**src/rtl/stepper_sysid_regs.sv**
```systemverilog
// stepper_sysid_regs: Avalon-MM system-ID/status slave with scratch and optional uptime (SYSID_UPTIME_EN)
module stepper_sysid_regs #(
  parameter logic [31:0] ID_VALUE    = 32'h0400_0000,
  parameter logic [31:0] TIMESTAMP   = 32'd1415962224,
  parameter logic [7:0]  VER_MAJOR   = 8'd2,
  parameter logic [7:0]  VER_MINOR   = 8'd0,
  parameter int unsigned CLK_FREQ_HZ = 50_000_000,
  parameter int unsigned ADDR_W      = 3
) (
  input  logic              clock,
  input  logic              reset_n,
  input  logic [ADDR_W-1:0] address,
  input  logic              read,
  input  logic              write,
  input  logic [31:0]       writedata,
  input  logic [3:0]        byteenable,
  output logic [31:0]       readdata,
  output logic              readdatavalid
);
`ifdef SYSID_UPTIME_EN
  localparam logic [15:0] VER_LO = 16'd8;
`else
  localparam logic [15:0] VER_LO = 16'd6;
`endif
  logic [31:0] rdata_q, rdata_d, scratch_q, scratch_d, rmux;
  logic        rvalid_q, rvalid_d, mapped;
  logic [2:0]  wa;
  assign mapped        = (address >> 3) == '0;
  assign wa            = address[2:0];
  assign readdata      = rdata_q;
  assign readdatavalid = rvalid_q;
`ifdef SYSID_UPTIME_EN
  localparam int unsigned PS_W = CLK_FREQ_HZ > 1 ? $clog2(CLK_FREQ_HZ) : 1;
  localparam logic [PS_W-1:0] PS_MAX = PS_W'(CLK_FREQ_HZ - 1);
  logic [PS_W-1:0] ps_q, ps_d, snap_q, snap_d;
  logic [31:0]     sec_q, sec_d;
  logic            wrap, clr, rd_sec;
  // prescaler/seconds advance; a CTRL clear overrides a coincident wrap; reading seconds snapshots the prescaler
  always_comb begin
    wrap   = ps_q == PS_MAX;
    clr    = write && mapped && wa == 3'd6 && writedata[0];
    rd_sec = read && mapped && wa == 3'd4;
    ps_d   = (clr || wrap) ? '0 : ps_q + PS_W'(1);
    sec_d  = clr ? '0 : wrap ? sec_q + 32'd1 : sec_q;
    snap_d = rd_sec ? ps_q : snap_q;
  end
  // uptime state
  always_ff @(posedge clock or negedge reset_n) begin
    if (!reset_n) begin
      ps_q   <= '0;
      sec_q  <= '0;
      snap_q <= '0;
    end else begin
      ps_q   <= ps_d;
      sec_q  <= sec_d;
      snap_q <= snap_d;
    end
  end
`endif
  // register map read mux; evaluated from pre-write state so a same-cycle write is not visible
  always_comb begin
    rmux = '0;
    if (mapped)
      case (wa)
        3'd0: rmux = ID_VALUE;
        3'd1: rmux = TIMESTAMP;
        3'd2: rmux = {VER_MAJOR, VER_MINOR, VER_LO};
        3'd3: rmux = scratch_q;
`ifdef SYSID_UPTIME_EN
        3'd4: rmux = sec_q;
        3'd5: rmux = 32'(snap_q);
`endif
        3'd7: rmux = 32'(CLK_FREQ_HZ);
        default: rmux = '0;
      endcase
  end
  // registered read response and byte-lane scratch writes
  always_comb begin
    rvalid_d  = read;
    rdata_d   = read ? rmux : rdata_q;
    scratch_d = scratch_q;
    for (int i = 0; i < 4; i++)
      scratch_d[8*i +: 8] = (write && mapped && wa == 3'd3 && byteenable[i]) ? writedata[8*i +: 8] : scratch_q[8*i +: 8];
  end
  // bus-facing state
  always_ff @(posedge clock or negedge reset_n) begin
    if (!reset_n) begin
      rdata_q   <= '0;
      rvalid_q  <= 1'b0;
      scratch_q <= '0;
    end else begin
      rdata_q   <= rdata_d;
      rvalid_q  <= rvalid_d;
      scratch_q <= scratch_d;
    end
  end
endmodule
```
**config.mk**
```make
export PLATFORM = asap7
export DESIGN_NAME = stepper_sysid_regs
export DESIGN_NICKNAME = d
export VERILOG_FILES = /design/src/rtl/stepper_sysid_regs.sv
export SDC_FILE = /design/constraint.sdc
export NUM_CORES = 1
export LEC_CHECK = 0
export ABC_AREA = 0
export ABC_CLOCK_PERIOD_IN_PS = 338
export BUFFER_PORTS_ARGS = -buffer_cell BUFx4_ASAP7_75t_R
export CORE_ASPECT_RATIO = 0.7
export CORE_MARGIN = 0.5
export CORE_UTILIZATION = 45
export CORNER = TC
export CTS_CLUSTER_SIZE = 24
export DETAILED_ROUTE_END_ITERATION = 10
export MAX_ROUTING_LAYER = M5
export PLACE_DENSITY = 0.74
export SLEW_MARGIN = 20
export SYNTH_ARGS = -nofsm -noshare
export SYNTH_HDL_FRONTEND = slang
export SYNTH_SLANG_ARGS = --single-unit
```
**constraint.sdc**
```tcl
# times in ps, capacitances in fF
create_clock -name clock -period 338 [get_ports clock]
set_input_delay 16.9 -clock clock [delete_from_list [all_inputs] [get_ports clock]]
set_output_delay 16.9 -clock clock [all_outputs]
set_load 1 [all_outputs]
```
# Word-level counts from Yosys, hierarchy flattened
# Index checks and enable logic that the tools add are counted.
# op_classes
n_eq_ne	4
muxes	1
n_reduce_logical	6
# ops
op	n
32-bit one-hot mux with 5 select lines	1
3-bit by 2-bit equality test with 1-bit output (second input constant)	2
1-bit logical AND	5
3-bit by 1-bit equality test with 1-bit output (second input constant)	1
3-bit equality test (second input constant)	1
3-bit zero test	1
# word_totals
ff_bits	65
out_inout_bits	33
wordCells	17

# Depth between registers and ports, before layout
# Gate-level depths: netlist of run 1.
# logic_depth
depth_word	3
depth_mapped	5

# Worst setup path after synthesis of run 1
# Ideal clock, no wire load.
# synth_timing
kind	input to register
startpoint	input read
endpoint	register rdata_q[0], in the netlist readdata[0]
setup_time_ps	27.8
arrival_time_ps	121.4
required_ps	310.2
path_slack_ps	188.8
stages	5
path_buffers	2
path_cell_list	BUFx3 -> NAND2x1 -> OR3x1 -> BUFx3 -> OAI22x1
# synth_lines
element	line_no	text
start: declaration	13	input logic read,
end signal: assignment	92	rdata_q <= rdata_d;
end: declaration	25	logic [31:0] rdata_q, rdata_d, scratch_q, scratch_d, rmux;

# Worst setup path in the final report of run 1
# layout_timing
startpoint	register rdata_q[4], in the netlist readdata[4]
endpoint	output readdata[4]
# layout_lines
element	line_no	text
end: declaration	17	output logic [31:0] readdata,
# No word-level cell between the ends.

==> implementation parameters, run 1 <==
Parameter                              Value

Layout
  Area occupied by registers    24.6 µm²
  Post-layout utilization of the core    58.3%
  Number of nets in the final layout    478
  Count of antenna diodes in the layout    0
  Number of fill cells in the layout    597
  Signed area change from the synthesized netlist to the final layout    26.3%
  Fraction of final layout cells with drive strength greater than 1    35.5%
  Footprint of the multi-input gates    16.8 µm²

Detailed routing
  Number of vias after detailed routing    3298
  Remaining DRCs    0
  Detailed-routing wirelength on M2    381 µm
  Number of optimization iterations in the first detailed-route pass    3
  Number of design-rule violations left by the first detailed-router iteration    69
  Wire length reported by the detailed router    931 µm
  Drt via density    6.57
  Antenna Nets Post-Route    0
  Wire length on M3    441 µm
  Avg WL per Cell    1.85 µm
  M4 Wirelength    75 µm

Synthesis
  Top-count cell post-synth    INVx1_ASAP7_75t_R
  Synth unique cells    26
  Most common flop cell mapped by yosys    DFFASRHQNx1_ASAP7_75t_R
  Netlist area before placement    47.0 µm²
  Number of synthesis warnings    1
  Cell type with the highest aggregate area in the netlist    DFFASRHQNx1_ASAP7_75t_R
  Post-synthesis async set-or-reset flop share    100%
  Number of flip-flops and latches in the synthesized netlist    65
  Mapped Cells    302
  Area share of the leading cell type in the synthesized netlist    52.5%
  Post-synth top cells    INVx1_ASAP7_75t_R (70), DFFASRHQNx1_ASAP7_75t_R (65), OA21x2_ASAP7_75t_R (33)
  Post-synthesis sequential area ratio    52.5%
  Most area-consuming cells after synthesis    DFFASRHQNx1_ASAP7_75t_R (52%), OR5x1_ASAP7_75t_R (7.9%), OA21x2_ASAP7_75t_R (7.2%)
  Syn_area_per_cell    0.156 µm²

Floorplan
  Width of the die    13.2 µm
  Starting density of the core    46.2%
  Number of top-level pins    76
  Overall die area    126 µm²
  Std-Cell Core Area    102 µm²
  Number of cell rows    31
  Height of the die    9.55 µm

Timing
  RSZ-0062 raised after global routing    false
  Clock Skews    3.82 ps
  F_max    5310 MHz
  Final-report hold violation count    0
  Endpoints failing setup    0
  Max-slew violation count    0
  Post-layout minimum cycle time    188 ps
  Actual slew at the worst max-slew pin    158 ps
  Remaining max-slew budget at the tightest pin    50.5%
  Final TNS setup    0 ps
  Final worst-path cycle share    55.7%

Pwr
  Power per unit of standard cell area    9480 nW/µm²
  Static Leakage    39.7 nW
  Worst ir drop on vdd    2730 µV

Min path
  Class of the worst hold path    input pin to asynchronous set/reset pin

CTS
  CTS Root Buffer Type    BUFx4_ASAP7_75t_R
  TritonCTS clock tree    done
  Source-to-sink clock delay at the later pin of the worst-skew pair    63 ps
  # clock sinks    65
  Total setup buffers inserted after CTS    0
  CTS H-tree lvls    3
  Clock transition at the registers of the reported paths    22 ps
  Cts bufs inserted    9
  Buffers from clock root to sink, at most    2

Worst setup path
  Crit path max-delay cell type    DFFASRHQNx1_ASAP7_75t_R
  Required time of the critical path    321 ps
  Cell breakdown of the critical path    INVx1 > BUFx4
  CP startpoint kind    flip-flop
  Crit-path max FO    2
  Critical path's largest stage delay    67 ps
  CP Data Arrival Time    171 ps
  Gate family responsible for the most delay along the worst path    flip-flops
  Worst setup path class    flip-flop to output pin
  Nature of the critical path endpoint    output pin
  Worst Path Buf+Inv    2

Status
  Result of the run    completed

Placement
  Gpl congestion    0.572
  Number of input and output port buffers inserted    75
  HPWL after detailed placement    650 µm

Global routing
  Via count of the first global-routing pass    3222
  Tot GR Track Use    12.6%
  Maximum number of pins on one net before global-route repair    55
  Global-route congestion overflow total    0
  Global-route wire length before repair    1530 µm

Flow run
  Number of max-capacitance violations reported    0
where the power goes:
group | total, mW | switching, mW | internal [mW] | leakage (nW)
registers | 0.250 | 0.0226 | 0.228 | 11.0
clock network | 0.178 | 0.0827 | 0.0957 | 2.42
logic | 0.133 | 0.0616 | 0.0718 | 26.2
area by class of cell:
type	instances	share of cell area [%]
sequential	65	41.5
multi-input combinational	141	28.4
timing repair buffer	80	13.5
inverter	73	5.51
tie	65	4.79
tap	62	3.05
clock buffer	13	2.83
clock inverter	3	0.393
flip-flops by register name (all words and copies together), names as in the netlist:
signal         count
readdata          32
readdatavalid      1
scratch_q         32
cells by family (layout without fill, tap and decap cells):
group	after synthesis	in the layout	synth area share, %
other	1	65	0.0931
and+or+nand+nor	69	69	17.2
AOI/OAI and AO/OA	72	72	18.6
buffers and inverters	95	169	11.6
DFF	65	65	52.5
what timing repair did:
action	in CTS	in global routing
gates resized for setup	0	0
endpoints found under the hold margin	66	0
hold buffers	4	0
path summary, 6_finish.rpt:
path / start / end / slack, ps / cells after the start
min reg2reg: scratch_q[27]$_DFFE_PN0P_ / readdata[27]$_DFFE_PN0P_ / 57 / 1
max in group asynchronous: reset_n / readdata[8]$_DFFE_PN0P_ / 252 / 4
min: reset_n / readdata[23]$_DFFE_PN0P_ / 2 / 3
min in group clock: address[1] / readdata[4]$_DFFE_PN0P_ / 7 / 3
max: readdata[4]$_DFFE_PN0P_ / readdata[4] / 150 / 2
max reg2reg: scratch_q[2]$_DFFE_PN0P_ / readdata[2]$_DFFE_PN0P_ / 188 / 3
stage by stage:
step	instance area [µm²]	power, mW	hold slack (ps)	instances	worst slack [ps]
after floorplan	49.8	0.347	-4.26	366	189
after global placement	57.1	0.386	52.3	482	121
after detailed placement	57.1	0.388	53.0	482	119
after CTS	59.3	0.564	5.72	502	148
after global routing	59.3	0.580	4.49	502	143
final	59.3	0.562	2.23	502	150
routing by layer:
layer | share of wire [%] | up-vias | global-route usage (%)
M1 | - | 1230 | -
M2 | 41 | 1831 | 22.1
M3 | 47 | 186 | 18.7
M4 | 8.1 | 51 | 3.98
M5 | 3.4 | 0 | 3.05
M6 | 0 | 0 | -
M7 | 0 | - | -
worst register-to-register path, stage delays in order (launching register included):
cell and delay (ps):
DFFASRHQNx1_ASAP7_75t_R 65, NAND2x1_ASAP7_75t_R 19, AND4x1_ASAP7_75t_R 33, AO21x1_ASAP7_75t_R 19
cells in the final DEF, fill, tap and decap left out, types with 5 or more instances in the layout:
cell type	synthesis	layout
AND2x2_ASAP7_75t_R	12	12
AO21x1_ASAP7_75t_R	9	9
AO31x2_ASAP7_75t_R	5	5
AOI21x1_ASAP7_75t_R	6	6
BUFx4_ASAP7_75t_R	0	84
DFFASRHQNx1_ASAP7_75t_R	65	65
INVx1_ASAP7_75t_R	70	70
NOR2x1_ASAP7_75t_R	5	5
OA21x2_ASAP7_75t_R	33	33
OAI22x1_ASAP7_75t_R	17	17
OR3x1_ASAP7_75t_R	7	7
OR5x1_ASAP7_75t_R	32	32
TIEHIx1_ASAP7_75t_R	1	65
Power figures use the tool's default switching activity.
==> run 2: changes to the inputs <==
--- a/config.mk
+++ b/config.mk
@@ -6,7 +6,7 @@
 export NUM_CORES = 1
 export LEC_CHECK = 0
 export ABC_AREA = 0
-export ABC_CLOCK_PERIOD_IN_PS = 338
+export ABC_CLOCK_PERIOD_IN_PS = 178
 export BUFFER_PORTS_ARGS = -buffer_cell BUFx4_ASAP7_75t_R
 export CORE_ASPECT_RATIO = 0.7
 export CORE_MARGIN = 0.5
==> constraint.sdc (replaced) <==
# times in ps, capacitances in fF
create_clock -name clock -period 178 [get_ports clock]
set_input_delay 8.9 -clock clock [delete_from_list [all_inputs] [get_ports clock]]
set_output_delay 8.9 -clock clock [all_outputs]
set_load 1 [all_outputs]
==> run 2 against run 1 <==
  * The flow now finishes with violations (negative hold slack)
  * Via count increased by 7.1%
  * Flip-flop and latch count unchanged
  * Clock skew increased by 0.22 ps
  * Critical path depth unchanged
  * Routed wire length increased by 4.6%
  * Hold slack got worse by 3.1 ps
  * Power increased by 87%
  * Count of clock-buffer cells in the layout decreased by 1
  * Clock power increased by 64%
  * Setup slack got worse by 150 ps
  * Critical endpoint is now readdata[18]
  * Largest cell class unchanged
  * Highest routed layer unchanged
==> implementation parameters, run 2 (synthesis results as in run 1) <==
Parameter                              Value

Global routing
  Via count of the first global-routing pass    3198
  Tot GR Track Use    12.9%
  Global-route congestion overflow total    0
  Global-route wire length before repair    1550 µm
  Maximum number of pins on one net before global-route repair    66

Detailed routing
  Wire length reported by the detailed router    974 µm
  Drt via density    6.65
  Number of optimization iterations in the first detailed-route pass    3
  Remaining DRCs    0
  Number of vias after detailed routing    3532
  Number of design-rule violations left by the first detailed-router iteration    87
  Avg WL per Cell    1.83 µm
  Antenna Nets Post-Route    0

Placement
  HPWL after detailed placement    681 µm
  Cells after DPL    489
  Placed inst area    58.0 µm²
  Worst setup slack before clock tree synthesis    -2.72 ps
  Number of input and output port buffers inserted    75
  Gpl congestion    0.578

Layout
  Commonest cells after routing, fill and taps aside    BUFx4_ASAP7_75t_R (76), INVx1_ASAP7_75t_R (70), DFFASRHQNx1_ASAP7_75t_R (65), TIEHIx1_ASAP7_75t_R (65), OA21x2_ASAP7_75t_R (33)
  Non-Filler Cell Area, Final    62.1 µm²
  Count of antenna diodes in the layout    0
  Number of nets in the final layout    509
  Area occupied by registers    24.6 µm²
  Footprint of the multi-input gates    16.8 µm²
  Signed area change from the synthesized netlist to the final layout    32.3%
  Fraction of final layout cells with drive strength greater than 1    39.4%
  Number of fill cells in the layout    556
  Most frequent standard cell in the layout excluding fill and tap cells    BUFx4_ASAP7_75t_R
  Final Non-Filler Cells    531

Pwr
  Power per unit of standard cell area    16900 nW/µm²
  Static Leakage    44.2 nW
  Worst ir drop on vdd    4340 µV

Worst setup path
  CP startpoint kind    flip-flop
  Reg-to-Reg Start    scratch_q[1]$_DFFE_PN0P_
  Crit-path max FO    2
  Launching element of the worst setup path    readdata[18]$_DFFE_PN0P_
  Worst setup path class    flip-flop to output pin
  Nature of the critical path endpoint    output pin
  Required time of the critical path    169 ps
  R2R setup slack    23 ps
  CP Data Arrival Time    165 ps

Timing
  Clock Skews    4.04 ps
  F_max    5760 MHz
  Fin Hold WS    -0.859 ps
  Max-slew violation count    0
  RSZ-0062 raised after global routing    true
  Final-report hold violation count    6
  Post-layout minimum cycle time    174 ps
  Endpoints failing setup    0
  Final TNS setup    0 ps
  Actual slew at the worst max-slew pin    130 ps
  Smallest setup slack after layout    4.44 ps
  Final worst-path cycle share    97.5%
  Remaining max-slew budget at the tightest pin    59.4%

CTS
  Source-to-sink clock delay at the later pin of the worst-skew pair    63 ps
  TritonCTS clock tree    done
  # clock sinks    65
  CTS Root Buffer Type    BUFx4_ASAP7_75t_R
  Buffers from clock root to sink, at most    2
  Cts bufs inserted    9
  Clock transition at the registers of the reported paths    22 ps
  CTS H-tree lvls    3

Floorplan
  Width of the die    13.2 µm
  Height of the die    9.55 µm
  Overall die area    126 µm²
  Starting density of the core    46.2%
  Std-Cell Core Area    102 µm²
  Number of top-level pins    76
  Number of cell rows    31

Status
  Result of the run    finished with violations
  Failing checks    negative hold slack

Min path
  Class of the worst hold path    input pin to asynchronous set/reset pin

Flow run
  Number of max-capacitance violations reported    0
## run 2: cell count changes in the layout (fill, tap and decap cells not counted), sizes merged
| cell | change |
|---|---|
| BUF | +30 |
| INV | -1 |
## run 2: path summary, 6_finish.rpt
kind / cells after the start / endpoint
hold reg to reg: 1 / readdata[24]$_DFFE_PN0P_
max in group asynchronous: 4 / readdata[12]$_DFFE_PN0P_
setup reg to reg: 3 / readdata[1]$_DFFE_PN0P_
setup / recovery: 2 / readdata[18]
min in group clock: 3 / scratch_q[5]$_DFFE_PN0P_
hold / removal: 4 / readdata[7]$_DFFE_PN0P_
## run 2: repair_timing
item	in CTS	in global routing
hold buffers	6	1
endpoints found under the setup margin	3	23
hold endpoints to repair	77	1
cloned	0	0
setup buffers	3	18
pin swaps	0	0
## run 2: metal layers
layer	vias to the layer above	routed length (µm)	track usage (%)	part of all wire, %
M7	-	0	-	0
M6	0	0	-	0
M5	0	33	2.74	3.4
M4	59	105	4.29	11
M3	272	454	18.3	47
M2	1911	380	23.6	39
M1	1290	-	-	-
## run 2: worst max-delay path: stages (launching register included)
cell	delay [ps]
DFFASRHQNx1_ASAP7_75t_R	67
INVx1_ASAP7_75t_R	16
BUFx4f_ASAP7_75t_R	19
## run 2: stage by stage
step | total power, mW | util [%]
2_1_floorplan | 0.659 | -
3_3_place_gp | 0.741 | 57.1
3_5_place_dp | 0.744 | 57.1
4_1_cts | 1.04 | 59.4
5_1_grt | 1.08 | 61.1
6_report | 1.05 | 61.1
## run 2: where the power goes
part / total, mW / switching [mW] / internal (mW)
Clock: 0.292 / 0.149 / 0.143
Sequential: 0.475 / 0.0426 / 0.433
Combinational: 0.281 / 0.126 / 0.156
Total: 1.05 / 0.317 / 0.732
## run 2: final cells by class
type / instances / share of cell area (%)
Multi-Input combinational cell: 141 / 27.1
Tap cell: 62 / 2.91
Clock buffer: 12 / 2.21
Tie cell: 65 / 4.58
Sequential cell: 65 / 39.7
Clock inverter: 2 / 0.258
Timing Repair Buffer: 111 / 18.0
Inverter: 73 / 5.26
==> run 3: changes to the inputs <==
--- a/config.mk
+++ b/config.mk
@@ -5,7 +5,7 @@
 export SDC_FILE = /design/constraint.sdc
 export NUM_CORES = 1
 export LEC_CHECK = 0
-export ABC_AREA = 0
+export ABC_AREA = 1
 export ABC_CLOCK_PERIOD_IN_PS = 178
 export BUFFER_PORTS_ARGS = -buffer_cell BUFx4_ASAP7_75t_R
 export CORE_ASPECT_RATIO = 0.7
@@ -15,7 +15,7 @@
 export CTS_CLUSTER_SIZE = 24
 export DETAILED_ROUTE_END_ITERATION = 10
 export MAX_ROUTING_LAYER = M5
-export PLACE_DENSITY = 0.74
+export PLACE_DENSITY = 0.73
 export SLEW_MARGIN = 20
 export SYNTH_ARGS = -nofsm -noshare
 export SYNTH_HDL_FRONTEND = slang
==> run 3 against run 2 <==
  * The flow now finishes without violations
  * Critical path type unchanged
  * Routed wire length rose by 5.6%
  * Count of clock-buffer cells in the layout increased by 4
  * Power up 5.3%
  * Register-to-register slack better by 22 ps
  * Synthesized cell count increased by 11%
  * Core utilization increased by 7.2 points
  * Global-route usage decreased by 0.11 points
==> implementation parameters, run 3 <==
Parameter                              Value

Flow run
  Number of max-capacitance violations reported    0

Layout
  Number of nets in the final layout    652
  Count of antenna diodes in the layout    0
  Signed area change from the synthesized netlist to the final layout    46.2%
  Commonest cells after routing, fill and taps aside    BUFx2_ASAP7_75t_R (102), BUFx4_ASAP7_75t_R (72), DFFASRHQNx1_ASAP7_75t_R (65), TIEHIx1_ASAP7_75t_R (65), INVx1_ASAP7_75t_R (64)
  Most frequent standard cell in the layout excluding fill and tap cells    BUFx2_ASAP7_75t_R
  Final Non-Filler Cells    678
  Fraction of final layout cells with drive strength greater than 1    41.7%
  Non-Filler Cell Area, Final    74.5 µm²

Timing
  Final worst-path cycle share    98.9%
  Fin Hold WS    0.818 ps
  Remaining max-slew budget at the tightest pin    62.6%
  Actual slew at the worst max-slew pin    120 ps
  RSZ-0062 raised after global routing    true
  Max-slew violation count    0
  F_max    5680 MHz
  Final-report hold violation count    0
  Clock Skews    3.38 ps
  Post-layout minimum cycle time    176 ps
  Endpoints failing setup    0

Floorplan
  Number of top-level pins    76
  Height of the die    9.90 µm
  Width of the die    13.7 µm
  Std-Cell Core Area    109 µm²
  Starting density of the core    46.7%
  Overall die area    136 µm²
  Number of cell rows    32

Global routing
  Tot GR Track Use    12.8%
  Global-route wire length before repair    1700 µm
  Maximum number of pins on one net before global-route repair    66
  Via count of the first global-routing pass    3627
  Global-route congestion overflow total    0

Synthesis
  Number of flip-flops and latches in the synthesized netlist    65
  Synth unique cells    22
  Post-synth top cells    INVx1_ASAP7_75t_R (67), DFFASRHQNx1_ASAP7_75t_R (65), NAND2x1_ASAP7_75t_R (58)
  Top-count cell post-synth    INVx1_ASAP7_75t_R
  Most area-consuming cells after synthesis    DFFASRHQNx1_ASAP7_75t_R (48%), OAI21x1_ASAP7_75t_R (11%), NAND2x1_ASAP7_75t_R (10%)
  Netlist area before placement    50.9 µm²
  Number of synthesis warnings    1
  Cell type with the highest aggregate area in the netlist    DFFASRHQNx1_ASAP7_75t_R
  Area share of the leading cell type in the synthesized netlist    48.4%
  Mapped Cells    336
  Syn_area_per_cell    0.152 µm²
  Post-synthesis sequential area ratio    48.4%
  Most common flop cell mapped by yosys    DFFASRHQNx1_ASAP7_75t_R
  Post-synthesis async set-or-reset flop share    100%

CTS
  # clock sinks    65
  Cts bufs inserted    9
  Source-to-sink clock delay at the later pin of the worst-skew pair    62 ps
  Buffers from clock root to sink, at most    2
  CTS H-tree lvls    3
  CTS Root Buffer Type    BUFx4_ASAP7_75t_R
  Clock transition at the registers of the reported paths    21 ps
  TritonCTS clock tree    done

Worst setup path
  Required time of the critical path    169 ps
  Crit-path max FO    2
  Reg-to-Reg Start    readdata[26]$_DFFE_PN0P_
  Cell breakdown of the critical path    INVx1 > BUFx4f
  CP Data Arrival Time    167 ps
  Crit path max-delay cell type    DFFASRHQNx1_ASAP7_75t_R
  Critical path's largest stage delay    69 ps
  Terminus of the critical flop-to-flop path    readdata[26]$_DFFE_PN0P_
  Worst setup path class    flip-flop to output pin
  R2R setup slack    45 ps
  Count of cells along the worst register-to-register path    3
  CP startpoint kind    flip-flop
  Nature of the critical path endpoint    output pin

Pwr
  Static Leakage    57.2 nW
  Power per unit of standard cell area    14800 nW/µm²
  Total power of the final layout    1.10 mW
  Worst ir drop on vdd    4620 µV

Detailed routing
  Drt via density    5.73
  Remaining DRCs    0
  Avg WL per Cell    1.52 µm
  Number of design-rule violations left by the first detailed-router iteration    68
  Antenna Nets Post-Route    0
  Detailed-routing wirelength on M2    394 µm
  Wire length reported by the detailed router    1030 µm
  Number of optimization iterations in the first detailed-route pass    3
  Wire length on M3    503 µm
  Number of vias after detailed routing    3884
  M4 Wirelength    104 µm

Min path
  Class of the worst hold path    input pin to asynchronous set/reset pin

Placement
  Number of input and output port buffers inserted    75
  Gpl congestion    0.547
  Placed inst area    62.8 µm²
  Cells after DPL    538
  HPWL after detailed placement    685 µm

Status
  Result of the run    completed
==> run 3: critical path: cells and delay by family, from the launching register on <==
family / cells / cell delay (ps)
flops: 1 / 69
buf+inv: 2 / 37
==> run 3: what timing repair did <==
item / 4_1_cts / 5_1_grt
setup buffers: 3 / 20
endpoints found under the setup margin: 3 / 25
hold endpoints to repair: 105 / 0
gates cloned: 0 / 0
hold buffers: 101 / 0
==> run 3: layout make-up <==
class / count / area [µm²]
timing repair buffer: 214 / 18.9
clock buffer: 16 / 2.03
tap: 64 / 1.87
tie: 65 / 2.84
multi-input combinational: 181 / 20.8
inverter: 73 / 3.37
sequential: 65 / 24.6
fill: 547 / 34.7
==> run 3: worst max path at each step <==
stage                                         from                  endpoint  slack [ps]  cells after the start
final                      readdata[9]$_DFFE_PN0P_               readdata[9]           2                      2
after global routing       readdata[9]$_DFFE_PN0P_               readdata[9]          -5                      2
after CTS                 readdata[26]$_DFFE_PN0P_              readdata[26]         0.4                      2
after detailed placement                address[0]  scratch_q[3]$_DFFE_PN0P_           3                      7
after global placement                  address[0]  scratch_q[8]$_DFFE_PN0P_           6                      7
after floorplan                               read   readdata[0]$_DFFE_PN0P_          24                      5
==> run 3: cells by family after synthesis <==
kind of cell | after synthesis | share of synthesized area (%)
flops | 65 | 48.4
simple gates | 114 | 24.9
buf+inv | 89 | 10.6
other cells | 1 | 0.0859
compound gates | 67 | 16.0
==> run 3: routing by layer <==
metal | share of wire (%) | track usage (%)
M6 | 0 | -
M7 | 0 | -
M5 | 2.5 | 2.22
M2 | 38 | 23.7
M4 | 10 | 4.09
M3 | 49 | 18.5
==> run 3: per-stage QoR <==
stage	util [%]	setup TNS, ps	worst slack, ps
6_report	68.2	0	1.98
5_1_grt	68.2	-10.4	-4.94
4_1_cts	66.4	0	0.435
3_5_place_dp	57.5	0	3.09
3_3_place_gp	57.5	0	5.59
2_1_floorplan	-	0	23.5
==> run 3: power by group <==
part | leakage, nW | internal [mW] | switching, mW | total (mW)
sequential | 10.3 | 0.392 | 0.0328 | 0.425
clock | 2.61 | 0.209 | 0.150 | 0.359
combinational | 44.2 | 0.155 | 0.166 | 0.321
